### src/rtl/data_mem_port_ctrl_pkg.sv
// Shared types and helpers for the data-memory port controller:
// RV32 width codes, the FSM state enum and the store lane-steering functions.
package data_mem_pkg;

  localparam logic [2:0] F3_B  = 3'd0;
  localparam logic [2:0] F3_H  = 3'd1;
  localparam logic [2:0] F3_W  = 3'd2;
  localparam logic [2:0] F3_BU = 3'd4;
  localparam logic [2:0] F3_HU = 3'd5;

  localparam logic [31:0] DEFAULT_MMIO_ADDR = 32'h0000_0FFC;

  typedef enum logic [1:0] {
    IDLE,
    RD_WAIT,
    RESP
  } state_e;

  // Byte-lane write enables for a store of width f3 at byte offset off.
  function automatic logic [3:0] lane_mask(input logic [2:0] f3, input logic [1:0] off);
    case (f3)
      F3_B, F3_BU: lane_mask = 4'b0001 << off;
      F3_H, F3_HU: lane_mask = 4'b0011 << off;
      F3_W:        lane_mask = 4'b1111;
      default:     lane_mask = 4'b0000;
    endcase
  endfunction

  // Replicate right-justified store data across every lane it could land in.
  function automatic logic [31:0] lane_data(input logic [2:0] f3, input logic [31:0] wdata);
    case (f3)
      F3_B, F3_BU: lane_data = {4{wdata[7:0]}};
      F3_H, F3_HU: lane_data = {2{wdata[15:0]}};
      F3_W:        lane_data = wdata;
      default:     lane_data = '0;
    endcase
  endfunction

endpackage

### src/rtl/data_mem_port_ctrl_if.sv
// Request/response handshake, BRAM port-B and MMIO signals of the controller.
interface data_mem_port_ctrl_if #(
  parameter int unsigned ADDR_WIDTH = 13,
  parameter int unsigned NUM_COL    = 4
);
  logic                  req_valid;
  logic                  req_ready;
  logic                  req_we;
  logic [2:0]            req_funct3;
  logic [31:0]           req_addr;
  logic [31:0]           req_wdata;
  logic                  rsp_valid;
  logic [31:0]           rsp_rdata;
  logic                  rsp_err;
  logic                  mem_en;
  logic [NUM_COL-1:0]    mem_we;
  logic [ADDR_WIDTH-1:0] mem_addr;
  logic [31:0]           mem_wdata;
  logic [31:0]           mem_rdata;
  logic [31:0]           mmio_dout;

  // master: CPU memory stage plus the BRAM that answers port B.
  modport master (
    output req_valid, req_we, req_funct3, req_addr, req_wdata, mem_rdata,
    input  req_ready, rsp_valid, rsp_rdata, rsp_err,
           mem_en, mem_we, mem_addr, mem_wdata, mmio_dout
  );

  modport slave (
    input  req_valid, req_we, req_funct3, req_addr, req_wdata, mem_rdata,
    output req_ready, rsp_valid, rsp_rdata, rsp_err,
           mem_en, mem_we, mem_addr, mem_wdata, mmio_dout
  );
endinterface

### src/rtl/data_mem_port_ctrl_load_formatter.sv
// Selects the addressed byte/half/word from a BRAM read word and extends it.
module load_formatter
  import data_mem_pkg::*;
(
  input  logic [31:0] rdata,
  input  logic [1:0]  offset,
  input  logic [2:0]  funct3,
  output logic [31:0] result
);

  logic [7:0]  byte_sel;
  logic [15:0] half_sel;

  always_comb begin
    case (offset)
      2'd0:    byte_sel = rdata[7:0];
      2'd1:    byte_sel = rdata[15:8];
      2'd2:    byte_sel = rdata[23:16];
      default: byte_sel = rdata[31:24];
    endcase
    half_sel = offset[1] ? rdata[31:16] : rdata[15:0];

    case (funct3)
      F3_B:    result = {{24{byte_sel[7]}}, byte_sel};
      F3_BU:   result = {24'h0, byte_sel};
      F3_H:    result = {{16{half_sel[15]}}, half_sel};
      F3_HU:   result = {16'h0, half_sel};
      F3_W:    result = rdata;
      default: result = '0;
    endcase
  end

endmodule

### src/rtl/data_mem_port_ctrl.sv
// Load/store initiator on BRAM port B: legality checks, lane steering,
// load formatting on the one-cycle-late read data and the MMIO output word.
module data_mem_port_ctrl
  import data_mem_pkg::*;
#(
  parameter int unsigned ADDR_WIDTH = 13,
  parameter int unsigned NUM_COL    = 4,
  parameter logic [31:0] MMIO_ADDR  = DEFAULT_MMIO_ADDR
) (
  input logic                clk,
  input logic                reset_n,
  data_mem_port_ctrl_if.slave bus
);

  state_e      state_q, state_d;
  logic [1:0]  off_q, off_d;
  logic [2:0]  f3_q, f3_d;
  logic [31:0] rdata_q, rdata_d;
  logic        err_q, err_d;
  logic [31:0] mmio_q, mmio_d;

  logic                  req_ready;
  logic                  accept;
  logic                  f3_bad, misaligned, out_of_range, acc_err;
  logic                  mmio_hit;
  logic                  mem_en;
  logic [NUM_COL-1:0]    mem_we;
  logic [ADDR_WIDTH-1:0] mem_addr;
  logic [31:0]           mem_wdata;
  logic [31:0]           fmt_data;

  // Gated by reset_n so the combinational BRAM controls stay quiet in reset.
  assign req_ready = reset_n && (state_q == IDLE);
  assign accept    = bus.req_valid && req_ready;

  always_comb begin
    f3_bad       = (bus.req_funct3 == 3'd3) || (bus.req_funct3 == 3'd6) || (bus.req_funct3 == 3'd7);
    misaligned   = ((bus.req_funct3 == F3_H || bus.req_funct3 == F3_HU) && bus.req_addr[0])
                || ((bus.req_funct3 == F3_W) && (bus.req_addr[1:0] != 2'b00));
    out_of_range = |bus.req_addr[31:ADDR_WIDTH+2];
    acc_err      = f3_bad || misaligned || out_of_range;
    mmio_hit     = bus.req_addr[ADDR_WIDTH+1:2] == MMIO_ADDR[ADDR_WIDTH+1:2];
  end

  always_comb begin
    mem_en    = 1'b0;
    mem_we    = '0;
    mem_addr  = '0;
    mem_wdata = '0;
    if (accept && !acc_err) begin
      mem_en   = 1'b1;
      mem_addr = bus.req_addr[ADDR_WIDTH+1:2];
      if (bus.req_we) begin
        mem_we    = lane_mask(bus.req_funct3, bus.req_addr[1:0]);
        mem_wdata = lane_data(bus.req_funct3, bus.req_wdata);
      end
    end
  end

  load_formatter u_load_formatter (
    .rdata  (bus.mem_rdata),
    .offset (off_q),
    .funct3 (f3_q),
    .result (fmt_data)
  );

  always_comb begin
    state_d = state_q;
    off_d   = off_q;
    f3_d    = f3_q;
    rdata_d = rdata_q;
    err_d   = err_q;
    mmio_d  = mmio_q;
    case (state_q)
      IDLE: begin
        if (accept) begin
          off_d = bus.req_addr[1:0];
          f3_d  = bus.req_funct3;
          err_d = acc_err;
          if (acc_err || bus.req_we) begin
            state_d = RESP;
            rdata_d = '0;
          end else begin
            state_d = RD_WAIT;
          end
        end
      end
      RD_WAIT: begin
        rdata_d = fmt_data;
        err_d   = 1'b0;
        state_d = RESP;
      end
      RESP: begin
        err_d   = 1'b0;
        state_d = IDLE;
      end
      default: state_d = IDLE;
    endcase

    if (mem_en && mmio_hit) begin
      for (int unsigned i = 0; i < NUM_COL; i++) begin
        if (mem_we[i]) mmio_d[i*8 +: 8] = mem_wdata[i*8 +: 8];
      end
    end
  end

  always_ff @(posedge clk or negedge reset_n) begin
    if (!reset_n) begin
      state_q <= IDLE;
      off_q   <= '0;
      f3_q    <= '0;
      rdata_q <= '0;
      err_q   <= 1'b0;
      mmio_q  <= '0;
    end else begin
      state_q <= state_d;
      off_q   <= off_d;
      f3_q    <= f3_d;
      rdata_q <= rdata_d;
      err_q   <= err_d;
      mmio_q  <= mmio_d;
    end
  end

  assign bus.req_ready = req_ready;
  assign bus.rsp_valid = (state_q == RESP);
  assign bus.rsp_rdata = rdata_q;
  assign bus.rsp_err   = err_q;
  assign bus.mem_en    = mem_en;
  assign bus.mem_we    = mem_we;
  assign bus.mem_addr  = mem_addr;
  assign bus.mem_wdata = mem_wdata;
  assign bus.mmio_dout = mmio_q;

endmodule

### src/flat_wrapper.sv
// flat-port wrapper written by rule: the top's interface ports become plain ports
module data_mem_port_ctrl_flat import data_mem_pkg::*;
#(
  parameter int unsigned ADDR_WIDTH = 13,
  parameter int unsigned NUM_COL    = 4,
  parameter logic [31:0] MMIO_ADDR  = DEFAULT_MMIO_ADDR
)
  (clk, reset_n, bus_req_valid, bus_req_we, bus_req_funct3, bus_req_addr, bus_req_wdata, bus_mem_rdata, bus_req_ready, bus_rsp_valid, bus_rsp_rdata, bus_rsp_err, bus_mem_en, bus_mem_we, bus_mem_addr, bus_mem_wdata, bus_mmio_dout);
  data_mem_port_ctrl_if #(.ADDR_WIDTH(ADDR_WIDTH), .NUM_COL(NUM_COL)) bus_i ();
  input logic clk;
  input logic reset_n;
  input wire logic [$bits(bus_i.req_valid)-1:0] bus_req_valid;
  input wire logic [$bits(bus_i.req_we)-1:0] bus_req_we;
  input wire logic [$bits(bus_i.req_funct3)-1:0] bus_req_funct3;
  input wire logic [$bits(bus_i.req_addr)-1:0] bus_req_addr;
  input wire logic [$bits(bus_i.req_wdata)-1:0] bus_req_wdata;
  input wire logic [$bits(bus_i.mem_rdata)-1:0] bus_mem_rdata;
  output wire logic [$bits(bus_i.req_ready)-1:0] bus_req_ready;
  output wire logic [$bits(bus_i.rsp_valid)-1:0] bus_rsp_valid;
  output wire logic [$bits(bus_i.rsp_rdata)-1:0] bus_rsp_rdata;
  output wire logic [$bits(bus_i.rsp_err)-1:0] bus_rsp_err;
  output wire logic [$bits(bus_i.mem_en)-1:0] bus_mem_en;
  output wire logic [$bits(bus_i.mem_we)-1:0] bus_mem_we;
  output wire logic [$bits(bus_i.mem_addr)-1:0] bus_mem_addr;
  output wire logic [$bits(bus_i.mem_wdata)-1:0] bus_mem_wdata;
  output wire logic [$bits(bus_i.mmio_dout)-1:0] bus_mmio_dout;
  assign bus_i.req_valid = bus_req_valid;
  assign bus_i.req_we = bus_req_we;
  assign bus_i.req_funct3 = bus_req_funct3;
  assign bus_i.req_addr = bus_req_addr;
  assign bus_i.req_wdata = bus_req_wdata;
  assign bus_i.mem_rdata = bus_mem_rdata;
  assign bus_req_ready = bus_i.req_ready;
  assign bus_rsp_valid = bus_i.rsp_valid;
  assign bus_rsp_rdata = bus_i.rsp_rdata;
  assign bus_rsp_err = bus_i.rsp_err;
  assign bus_mem_en = bus_i.mem_en;
  assign bus_mem_we = bus_i.mem_we;
  assign bus_mem_addr = bus_i.mem_addr;
  assign bus_mem_wdata = bus_i.mem_wdata;
  assign bus_mmio_dout = bus_i.mmio_dout;
  data_mem_port_ctrl #(.ADDR_WIDTH(ADDR_WIDTH), .NUM_COL(NUM_COL), .MMIO_ADDR(MMIO_ADDR)) u_core (.clk(clk), .reset_n(reset_n), .bus(bus_i));
endmodule
### config.mk
export PLATFORM = ihp-sg13g2
export DESIGN_NAME = data_mem_port_ctrl_flat
export DESIGN_NICKNAME = d
export VERILOG_FILES = /design/src/rtl/data_mem_port_ctrl_pkg.sv /design/src/rtl/data_mem_port_ctrl_if.sv /design/src/rtl/data_mem_port_ctrl_load_formatter.sv /design/src/rtl/data_mem_port_ctrl.sv /design/src/flat_wrapper.sv
export SDC_FILE = /design/constraint.sdc
export NUM_CORES = 1
export LEC_CHECK = 0
export ABC_AREA = 0
export CELL_PAD_IN_SITES_DETAIL_PLACEMENT = 0
export CELL_PAD_IN_SITES_GLOBAL_PLACEMENT = 1
export CORE_MARGIN = 25
export CORE_UTILIZATION = 30
export DETAILED_ROUTE_END_ITERATION = 10
export DONT_BUFFER_PORTS = 1
export PLACE_DENSITY = 0.59
export SLEW_MARGIN = 15
export SYNTH_ARGS = -nofsm -noshare
export SYNTH_HDL_FRONTEND = slang
export SYNTH_SLANG_ARGS = --single-unit
### constraint.sdc
create_clock -name clk -period 3.7 [get_ports clk]
set_clock_uncertainty 0.2 [all_clocks]
set_input_delay 0.74 -clock clk [delete_from_list [all_inputs] [get_ports clk]]
set_output_delay 0.74 -clock clk [all_outputs]
set_load 0.05 [all_outputs]
After elaboration in Yosys (flattened, before gate mapping)
Index checks and enable logic that the tools add are counted.
W data, S select, Z words.

storage, ports and cells
  register bits after elaboration = 72
  bits of input ports = 103
  output and inout port bits = 117
  logic and storage cells = 80

operators by class
  equal/unequal tests = 18
  shift-type cells = 2
  multiplexer cells = 19
  reductions and logical operators = 32

operators with widths
  operator                count
  $pmux W32 S5            1
  $mux W32                4
  $pmux W32 S3            1
  $pmux W32 S2            1
  $pmux W8 S3             1
  $eq A3 B3 Y1 const B    6
  $reduce_or A17 Y1       1
  $mux W16                1
  $eq A13 B10 Y1 const B  1
  $mux W13                1
  $pmux W4 S3             1
  $reduce_and A2 Y1       6
  $eq A3 B2 Y1 const B    3
  $mux W4                 2
  $logic_or A1 B1 Y1      7
  $eq A3 B1 Y1 const B    2
  $logic_and A1 B1 Y1     6
  $logic_not A3 Y1        2
  $reduce_bool A2 Y1      3
  $reduce_or A2 Y1        3
  $eq A2 B1 Y1 const B    2
  $eq A2 B2 Y1 const B    2
  $logic_not A2 Y1        2
  $mux W2                 2
  other kinds (9)         10

Depth between registers and ports, before layout
Gate-level depths: netlist (run 1).

  depth in word-level cells = 11
  depth in mapped cells = 9

Modules after synthesis
From an unflattened synthesis (run 1), not the netlist that was laid out.

unflattened totals
  cells, all modules = 446
  area, all modules = 7638.0 sq um

modules (own cells, without submodules)
  module              times used  cells an instance  area each (sq um)  sequential area each (sq um)
  data_mem_port_ctrl  1           360                6657.0             3527.2
  load_formatter      1           86                 981.0              0.0

Least setup slack after synthesis (run 1)
Ideal clock, no wire load.

  path type = input port to output port
  from = input bus_req_addr[22]
  to = output bus_mem_wdata[13]
  arrival = 1.908 ns
  data required time = 2.760 ns
  setup slack = 0.852 ns
  cell stages on the path = 7
  buffers on the path = 2
  path through = nor4_2 nand4_1 nor3_1 nand3_1 buf_4 buf_2 nor2b_1

on the way
  word-level cells in the longest chain between the ends = 5

RTL lines
  element              RTL line                  RTL
  start: declaration   flat_wrapper.sv:15        input wire logic [$bits(bus_i.req_addr)-1:0] bus_req_addr;
  $reduce_or A17 Y1    data_mem_port_ctrl.sv:40  out_of_range = |bus.req_addr[31:ADDR_WIDTH+2];
  $logic_or A1 B1 Y1   data_mem_port_ctrl.sv:41  acc_err = f3_bad || misaligned || out_of_range;
  $logic_not A1 Y1     data_mem_port_ctrl.sv:50  if (accept && !acc_err) begin
  $logic_and A1 B1 Y1  data_mem_port_ctrl.sv:50
  $mux W32             data_mem_port_ctrl.sv:50
  end: declaration     flat_wrapper.sv:25        output wire logic [$bits(bus_i.mem_wdata)-1:0] bus_mem_wdata;

Every way passes these cells.

Final worst setup path (run 1)
Ends and elaborated chain as after synthesis.

==> flow_summary_export.csv, run 1 <==
group,metric,value,unit
run_status,status,"finished, violations left",
run_status,violations,"fanout limit",
power,p_sw_share,16.7,%
sta,timing.final.ws_setup,0.510,ns
worst_setup_path,cp_slowest_cell,"nand3_1",
sta,slew_viol_final,0,
routing,post_drt_wl_per_cell,45.2,microns
cts,htree_levels,4,
cts,cts_setup_buffers,0,
yosys,syn-cell-area,7660,sq um
cts,cts_tree,"done",
die,die_w,210,microns
worst_setup_path,end_kind,"primary output",
global_route,grt.overflow.total,0,
worst_hold_path,whs_path_depth,1,
global_route,grt.total_usage,6.85,%
finish,antenna_cells,0,
cts,clkSinkCount,72,
worst_setup_path,crit_type,"in2out",
flow_run,maxCapViolations,0,
worst_setup_path,cpPeakStageDelay,0.35,ns
global_route,grt_pass1_vias,3764,
worst_hold_path,min_from,"u_core.state_q[1]",
sta,setup-violations-final,0,
routing,antenna_left,0,
die,tap_cells,0,
worst_hold_path,min_delay_worst_endpoint,"u_core.state_q[0]",
global_route,grt_pass1_wl,32600,microns
die,fp.dieH,210,microns
routing,drt_first_iter_violations,169,
worst_setup_path,timing.rr.start,"u_core.state_q[0]",
yosys,yosysMostFrequentCell,"dfrbpq_1",
die,design.die.area,44000,sq um
die,rows,41,
cts,cts-root-buf,"buf_8",
power,clockPowerShare,43.6,%
power,peakVddDrop,1.87,mV
sta,maxSlewHeadroom,68.6,%
yosys,syn_avg_cell_area,16.3,sq um
cts,cts_hold_buf,0,
finish,area_growth_syn_to_layout,9.42,%
power,comb_power_share,6.0,%
power,p_int,1.76,mW
power,p_leak,1060,nW
global_route,antenna_found_initial,0,
sta,max_freq,313,MHz
routing,route.detailed.drc,0,
worst_setup_path,crit_arrival,2.25,ns
yosys,yosysSeqAreaShare,46.0,%
finish,post_route_cells_drive_above_1_share,5.34,%
die,io_pins,220,
power,p_sw,0.355,mW
sta,drv_fanout,1,
worst_setup_path,crit_fanout,8,
yosys,netlist_top_cells_area,"dfrbpq_1 (46%), mux2_1 (8.5%), o21ai_1 (5.6%), a21oi_1 (5.1%), nor2b_1 (3.9%)",
die,start_util,31.0,%
cts,cts_buffer_depth,2,
yosys,yosysUniqueCellTypes,30,
sta,post-route-period-util,86.2,%
sta,tightest_slew,0.787,ns
worst_hold_path,hp-class,"reg2reg",
cts,clk_latency,0.29,ns
worst_setup_path,r2r_cells,5,
yosys,ys_ff_latch,72,
worst_setup_path,r2r_end,"u_core.bus.mmio_dout[5]",
yosys,synth.top_cell.area_share,46.0,%
place,pre_cts_slack,0.473,ns
sta,period_minus_slack,3.19,ns
yosys,yosys_warnings,1,
place,port_buffers,0,
sta,final.setup.tns,0,ns
yosys,post-synth-top-area-cell,"dfrbpq_1",
yosys,synth_common_cells,"dfrbpq_1 (72), o21ai_1 (47), a21oi_1 (43)",
place,place_congestion,0.591,
power,powerDensity,253,nW/um^2
die,coreArea,24700,sq um
routing,dr.pass1.iters,4,
worst_setup_path,cp.required,2.76,ns
yosys,synth_nets,574,
worst_setup_path,crit_path_cell_trace,"nor4_2 -> nand4_1 -> nor3_1 -> nand3_1 -> buf_1 -> nor2b_1 -> buf_1",
cts,clk_pin_slew_worst_paths,0.03,ns
place,hpwl,18900,microns
global_route,grt_max_degree,75,
finish,nNetsFinal,603,
routing,vias,3474,
power,p_seq_share,50.4,%
worst_setup_path,critPathLaunchType,"input port",
routing,vias_per_cell,6.87,
worst_setup_path,startpoint,"bus_req_addr[22]",
sta,hold_viol,0,
yosys,synth_flop_cell,"dfrbpq_1",
routing,drt-total-wl,22900,microns
cts,ctsResizeCount,0,
worst_setup_path,cpMostUsedCell,"buf_1",
cts,cts_buffers,17,
sta,rsz0062_at_grt,"false",
yosys,synthesis.instances,471,
worst_setup_path,regToRegSetupSlack,1.67,ns
[area by class of cell]
type	count	area, sq um
Multi-Input combinational cell	336	3570
Fill cell	1610	16300
Clock buffer	17	749
Clock inverter	8	43.5
Inverter	21	114
Sequential cell	72	3530
Timing Repair Buffer	52	377
[flip-flops by register name, summed over array words and instances, names as in the netlist]
register / cells
u_core.state_q: 2
u_core.bus.rsp_err: 1
u_core.bus.mmio_dout: 32
u_core.f3_q: 3
u_core.off_q: 2
u_core.bus.rsp_rdata: 32
[through the flow]
step	power [mW]	cells	util (%)	cell area, sq um	hold WS, ns
2_1_floorplan	1.18	471	-	7660	0.0751
3_3_place_gp	1.20	481	30.7	7590	0.101
3_5_place_dp	1.20	481	30.7	7590	0.108
4_1_cts	2.13	506	34.0	8390	0.121
5_1_grt	2.18	506	34.0	8390	0.145
6_report	2.12	506	34.0	8390	0.120
[worst max-delay path: cells and delay by family]
family	cells	cell delay [ns]
simple gates	5	1.04
buf+inv	2	0.47
[cells by family (layout without fill, tap and decap cells)]
logic type | count (synthesis) | count (layout) | synth area share, %
simple gates | 176 | 176 | 21.9
buf+inv | 63 | 98 | 7.34
flops | 72 | 72 | 46.0
compound gates | 123 | 123 | 15.7
mux | 37 | 37 | 9.02
[routing by layer]
metal   vias to the layer above  global-route usage, %  routed length [microns]
Metal1                     1747                      -                        -
Metal2                     1673                   15.5                    11300
Metal3                       54                   12.2                    11300
Metal4                        0                      0                      279
Metal5                        -                      0                        0
[cells in the final DEF, fill, tap and decap left out, types with 6 or more instances in the layout]
cell type   n
or2_1      10
buf_16     16
nor2b_1    33
inv_1      29
dfrbpq_1   72
nand3_1    20
o21ai_1    47
a22oi_1    17
or4_1      10
nor2_1     24
a21o_1     15
and2_1     28
mux2_1     36
a21oi_1    43
buf_1      52
nand2_1    27
nor4_2      6
[power by group through the flow]
stage                     Combinational [mW]  Clock, mW  Sequential, mW
after detailed placement               0.127          0            1.08
after floorplan                        0.114          0            1.07
after global placement                 0.125          0            1.08
after CTS                              0.127      0.940            1.07
final                                  0.127      0.924            1.07
after global routing                   0.140      0.974            1.07
[worst max-delay path by stage]
stage | endpoint | slack, ns | depth (start not counted)
finish | bus_mem_wdata[13] | 0.51 | 7
CTS | bus_mem_wdata[30] | 0.47 | 7
detailed placement | bus_mem_wdata[30] | 0.47 | 7
global placement | bus_mem_we[1] | 0.47 | 7
floorplan | bus_mem_wdata[13] | 0.85 | 7
global route | bus_mem_wdata[29] | 0.25 | 7
(Power assumes the default switching activity.)
==> inputs of run 2 (changes only) <==
==> constraint.sdc (replaced) <==
create_clock -name clk -period 3.7 [get_ports clk]
set_clock_uncertainty 0.2 [all_clocks]
set_input_delay 0.185 -clock clk [delete_from_list [all_inputs] [get_ports clk]]
set_output_delay 0.185 -clock clk [all_outputs]
set_load 0.05 [all_outputs]
==> flow_summary_export.csv, run 2 (synthesized netlist as in run 1, its figures left out) <==
group,metric,value,unit
run_status,status,"finished, violations left",
place,dpl-instance-area,7400,sq um
sta,post-route-period-util,70.6,%
worst_setup_path,crit_fanout,8,
worst_setup_path,cp_num_buf_inv,3,
finish,nNetsFinal,662,
worst_setup_path,path_delay_family,"simple AND/OR/NAND/NOR gates",
worst_setup_path,cpPeakStageDelay,0.46,ns
routing,route.detailed.drc,0,
place,hpwl,18800,microns
worst_hold_path,hp-class,"in2reg",
die,io_pins,220,
finish,final_area,9460,sq um
flow_run,maxCapViolations,0,
cts,clkSinkCount,72,
finish,n_fill_cell,1541,
worst_setup_path,cp.required,3.31,ns
routing,drt-total-wl,25300,microns
power,p_sw,0.395,mW
power,p_int,1.81,mW
power,powerDensity,233,nW/um^2
global_route,grt_pass1_wl,35200,microns
sta,rsz0062_at_grt,"false",
sta,holdWs,0.00664,ns
cts,cts_tree,"done",
power,p_seq_share,48.4,%
run_status,violations,"fanout limit",
finish,final_cell_mix,"dfrbpq_1 (72), dlygate4sd3_1 (71), o21ai_1 (47)",
global_route,grt.overflow.total,0,
power,p_leak,1020,nW
worst_setup_path,cp_slowest_cell,"dlygate4sd3_1",
finish,multi_input_area,3570,sq um
worst_setup_path,end_kind,"primary output",
cts,cts-root-buf,"buf_8",
global_route,antenna_found_initial,0,
die,design.die.area,44000,sq um
die,tap_cells,0,
finish,antenna_cells,0,
finish,post_route_cells_drive_above_1_share,4.78,%
sta,drv_fanout,1,
routing,antenna_left,0,
routing,drt_first_iter_violations,209,
cts,clk_pin_slew_worst_paths,0.03,ns
power,clockPowerShare,42.7,%
worst_setup_path,crit_arrival,2.23,ns
finish,area_growth_syn_to_layout,23.4,%
cts,cts_buffer_depth,2,
worst_setup_path,crit_type,"in2out",
die,die_w,210,microns
global_route,grt_pass1_vias,4022,
cts,clk_latency,0.30,ns
cts,htree_levels,4,
power,p_sw_share,17.9,%
sta,max_freq,383,MHz
sta,hold_viol,0,
power,comb_power_share,8.9,%
place,place_congestion,0.590,
routing,dr.pass1.iters,4,
sta,final.setup.tns,0,ns
power,peakVddDrop,1.59,mV
worst_setup_path,crit_path_cell_trace,"dlygate4sd3_1 -> and2_1 -> and2_1 -> nand3_1 -> buf_1 -> buf_1 -> nor2b_1",
die,start_util,31.0,%
sta,period_minus_slack,2.61,ns
finish,regArea,3530,sq um
worst_setup_path,critPathLaunchType,"input port",
routing,vias,3851,
cts,ctsResizeCount,0,
die,rows,41,
sta,slew_viol_final,0,
routing,vias_per_cell,6.82,
sta,maxSlewHeadroom,67.7,%
die,fp.dieH,210,microns
global_route,grt.total_usage,7.40,%
global_route,grt_max_degree,73,
sta,tightest_slew,0.809,ns
finish,utilization,38.3,%
finish,final_common_cell,"dfrbpq_1",
die,coreArea,24700,sq um
place,port_buffers,0,
routing,post_drt_wl_per_cell,44.7,microns
sta,setup-violations-final,0,
cts,cts_buffers,17,
-- run 2: cell count changes in the layout (fill, tap and decap cells not counted) --
cell           change
dlygate4sd3_1     +71
buf_1             -12
-- run 2: final cells by class --
type	instances	share of cell area, %
Clock buffer	17	7.92
Inverter	21	1.21
Multi-Input combinational cell	336	37.8
Clock inverter	8	0.460
Timing Repair Buffer	111	15.3
Sequential cell	72	37.3
-- run 2: metrics by stage --
step	power [mW]	setup WS (ns)	std cells
after floorplan	1.18	1.96	471
after global placement	1.20	1.39	454
after detailed placement	1.20	1.36	454
after CTS	2.21	1.06	550
after global routing	2.27	0.918	565
final	2.20	1.09	565
-- run 2: worst paths after layout --
| kind | start | endpoint | slack (ns) | cells after the start |
|---|---|---|---|---|
| setup / recovery | reset_n | bus_mem_wdata[12] | 1.09 | 7 |
| min in group asynchronous | reset_n | u_core.bus.mmio_dout[31] | 0.33 | 2 |
| hold reg to reg | u_core.state_q[1] | u_core.state_q[0] | 0.12 | 1 |
| hold / removal | bus_req_funct3[1] | u_core.bus.mmio_dout[17] | 0.007 | 4 |
| setup reg to reg | u_core.state_q[0] | u_core.bus.mmio_dout[4] | 1.66 | 5 |
| max in group asynchronous | reset_n | u_core.bus.rsp_rdata[4] | 2.24 | 5 |
-- run 2: power by group through the flow --
stage / Sequential (mW) / Clock [mW] / Combinational (mW)
after floorplan: 1.07 / 0 / 0.114
after global placement: 1.08 / 0 / 0.124
after detailed placement: 1.08 / 0 / 0.127
after CTS: 1.07 / 0.947 / 0.192
after global routing: 1.07 / 0.987 / 0.213
final: 1.07 / 0.940 / 0.196
-- run 2: worst reg2reg max path: stages (launching register included) --
cell and delay (ns):
dfrbpq_1 0.23, nor2_2 0.12, nand3_1 0.11, or4_1 0.31, nor3_1 0.65, mux2_1 0.29
-- run 2: per-layer routing --
metal | routed length [microns] | track usage (%) | vias up | part of all wire [%]
Metal1 | - | - | 1875 | -
Metal2 | 12800 | 17.3 | 1918 | 51
Metal3 | 12000 | 12.5 | 58 | 47
Metal4 | 478 | 0.284 | 0 | 1.9
Metal5 | 0 | 0 | - | 0
-- run 2: timing repair --
item                                   CTS  global route
setup buffers                            0             0
hold buffers                            71             0
endpoints found under the hold margin  143             0
==> inputs of run 3 (changes only) <==
==> constraint.sdc (replaced) <==
create_clock -name clk -period 2.6 [get_ports clk]
set_clock_uncertainty 0.2 [all_clocks]
set_input_delay 0.13 -clock clk [delete_from_list [all_inputs] [get_ports clk]]
set_output_delay 0.13 -clock clk [all_outputs]
set_load 0.05 [all_outputs]
==> flow_summary_export.csv, run 3 (synthesized netlist as in run 1, its figures left out) <==
group,metric,value,unit
global_route,grt.overflow.total,0,
cts,cts-root-buf,"buf_8",
cts,cts_buffer_depth,2,
worst_setup_path,cp.required,2.27,ns
die,start_util,31.0,%
finish,antenna_cells,0,
routing,vias_per_cell,6.60,
finish,utilization,40.1,%
sta,max_freq,430,MHz
global_route,grt_pass1_wl,36000,microns
sta,period_minus_slack,2.33,ns
run_status,status,"finished, violations left",
worst_setup_path,crit_type,"in2out",
worst_setup_path,crit_arrival,2.00,ns
die,tap_cells,0,
die,coreArea,24700,sq um
worst_setup_path,timing.rr.start,"u_core.state_q[0]",
sta,setup-violations-final,0,
cts,htree_levels,4,
power,powerDensity,316,nW/um^2
sta,slew_viol_final,0,
finish,fin_cells,602,
cts,cts_buffers,17,
die,design.die.area,44000,sq um
flow_run,maxCapViolations,0,
die,fp.dieH,210,microns
place,port_buffers,0,
sta,rsz0062_at_grt,"false",
worst_setup_path,crit_path_cell_trace,"dlygate4sd3_1 -> o21ai_1 -> nand3_1 -> nor4_2 -> buf_1 -> and2_1",
finish,area_growth_syn_to_layout,29.1,%
worst_setup_path,critPathLaunchType,"input port",
cts,clkSinkCount,72,
routing,antenna_left,0,
routing,drt-total-wl,25700,microns
cts,clk_pin_slew_worst_paths,0.03,ns
sta,hold_viol,0,
sta,maxSlewHeadroom,79.5,%
worst_setup_path,cpPeakStageDelay,0.52,ns
global_route,grt_max_degree,73,
worst_setup_path,startpoint,"bus_req_funct3[0]",
worst_setup_path,end_kind,"primary output",
sta,tightest_slew,0.514,ns
finish,final_common_cell,"dlygate4sd3_1",
die,rows,41,
place,hpwl,18900,microns
run_status,violations,"fanout limit",
global_route,grt_pass1_vias,4131,
finish,regArea,3530,sq um
place,place_congestion,0.594,
power,peakVddDrop,3.46,mV
sta,drv_fanout,1,
sta,post-route-period-util,89.5,%
die,die_w,210,microns
finish,nNetsFinal,699,
worst_setup_path,cp_slowest_cell,"dlygate4sd3_1",
routing,post_drt_wl_per_cell,42.7,microns
routing,vias,3972,
sta,final.setup.tns,0,ns
global_route,antenna_found_initial,0,
power,p_total,3.13,mW
worst_hold_path,min_from,"bus_req_funct3[1]",
finish,multi_input_area,3570,sq um
routing,drt_first_iter_violations,304,
routing,route.detailed.drc,0,
routing,dr.pass1.iters,4,
die,io_pins,220,
worst_setup_path,crit_fanout,17,
worst_hold_path,hp-class,"in2reg",
finish,final_cell_mix,"dlygate4sd3_1 (88), dfrbpq_1 (72), buf_1 (57)",
place,place_inst,473,
power,p_leak,995,nW
finish,post_route_cells_drive_above_1_share,4.98,%
finish,n_fill_cell,1521,
cts,clk_latency,0.29,ns
cts,cts_tree,"done",
global_route,grt.total_usage,7.51,%
[run 3: changes by cell type in the layout (fill, tap and decap cells not counted), sizes merged]
cell,before,now
dlygate4sd3,71,88
buf,57,77
[run 3: repair_timing]
item	in CTS	in global routing
setup buffers	0	3
gates resized for setup	0	0
setup endpoints to repair	0	28
hold endpoints to repair	143	0
hold buffers	88	0
[run 3: final timing paths]
path	endpoint	slack (ns)	cells after the start
setup / recovery	bus_mem_addr[7]	0.27	6
hold / removal	u_core.bus.mmio_dout[18]	0.009	4
setup reg to reg	u_core.bus.mmio_dout[10]	0.69	6
hold reg to reg	u_core.state_q[0]	0.11	1
max in group asynchronous	u_core.bus.rsp_rdata[2]	1.08	5
min in group asynchronous	u_core.bus.mmio_dout[31]	0.29	2
[run 3: worst max-delay path: cells and delay by family]
family | cells | cell delay (ns)
compound gates | 1 | 0.14
buf+inv | 2 | 0.88
simple gates | 3 | 0.84
[run 3: metrics by stage]
step	worst slack [ns]	area [sq um]	hold slack, ns
after CTS	0.000785	9770	0.00140
after global routing	0.118	9900	0.0267
after global placement	0.570	7540	-0.00373
after detailed placement	0.480	7540	-0.00407
after floorplan	0.972	7660	-0.00987
final	0.274	9900	0.00905
[run 3: power by group]
| group | switching, mW | internal (mW) |
|---|---|---|
| Sequential | 0.0178 | 1.50 |
| Combinational | 0.142 | 0.159 |
| Clock | 0.383 | 0.928 |
[run 3: layer usage]
layer	wire length [microns]	up-vias	track usage, %
Metal5	0	-	0
Metal4	630	0	0.147
Metal3	12100	97	12.6
Metal2	13000	1929	17.8
Metal1	-	1946	-
[run 3: area by class of cell]
class                           instances  area share (%)
Multi-Input combinational cell        336            36.1
Sequential cell                        72            35.6
Timing Repair Buffer                  148            19.1
Clock buffer                           17            7.57
Inverter                               21            1.15
Clock inverter                          8           0.440
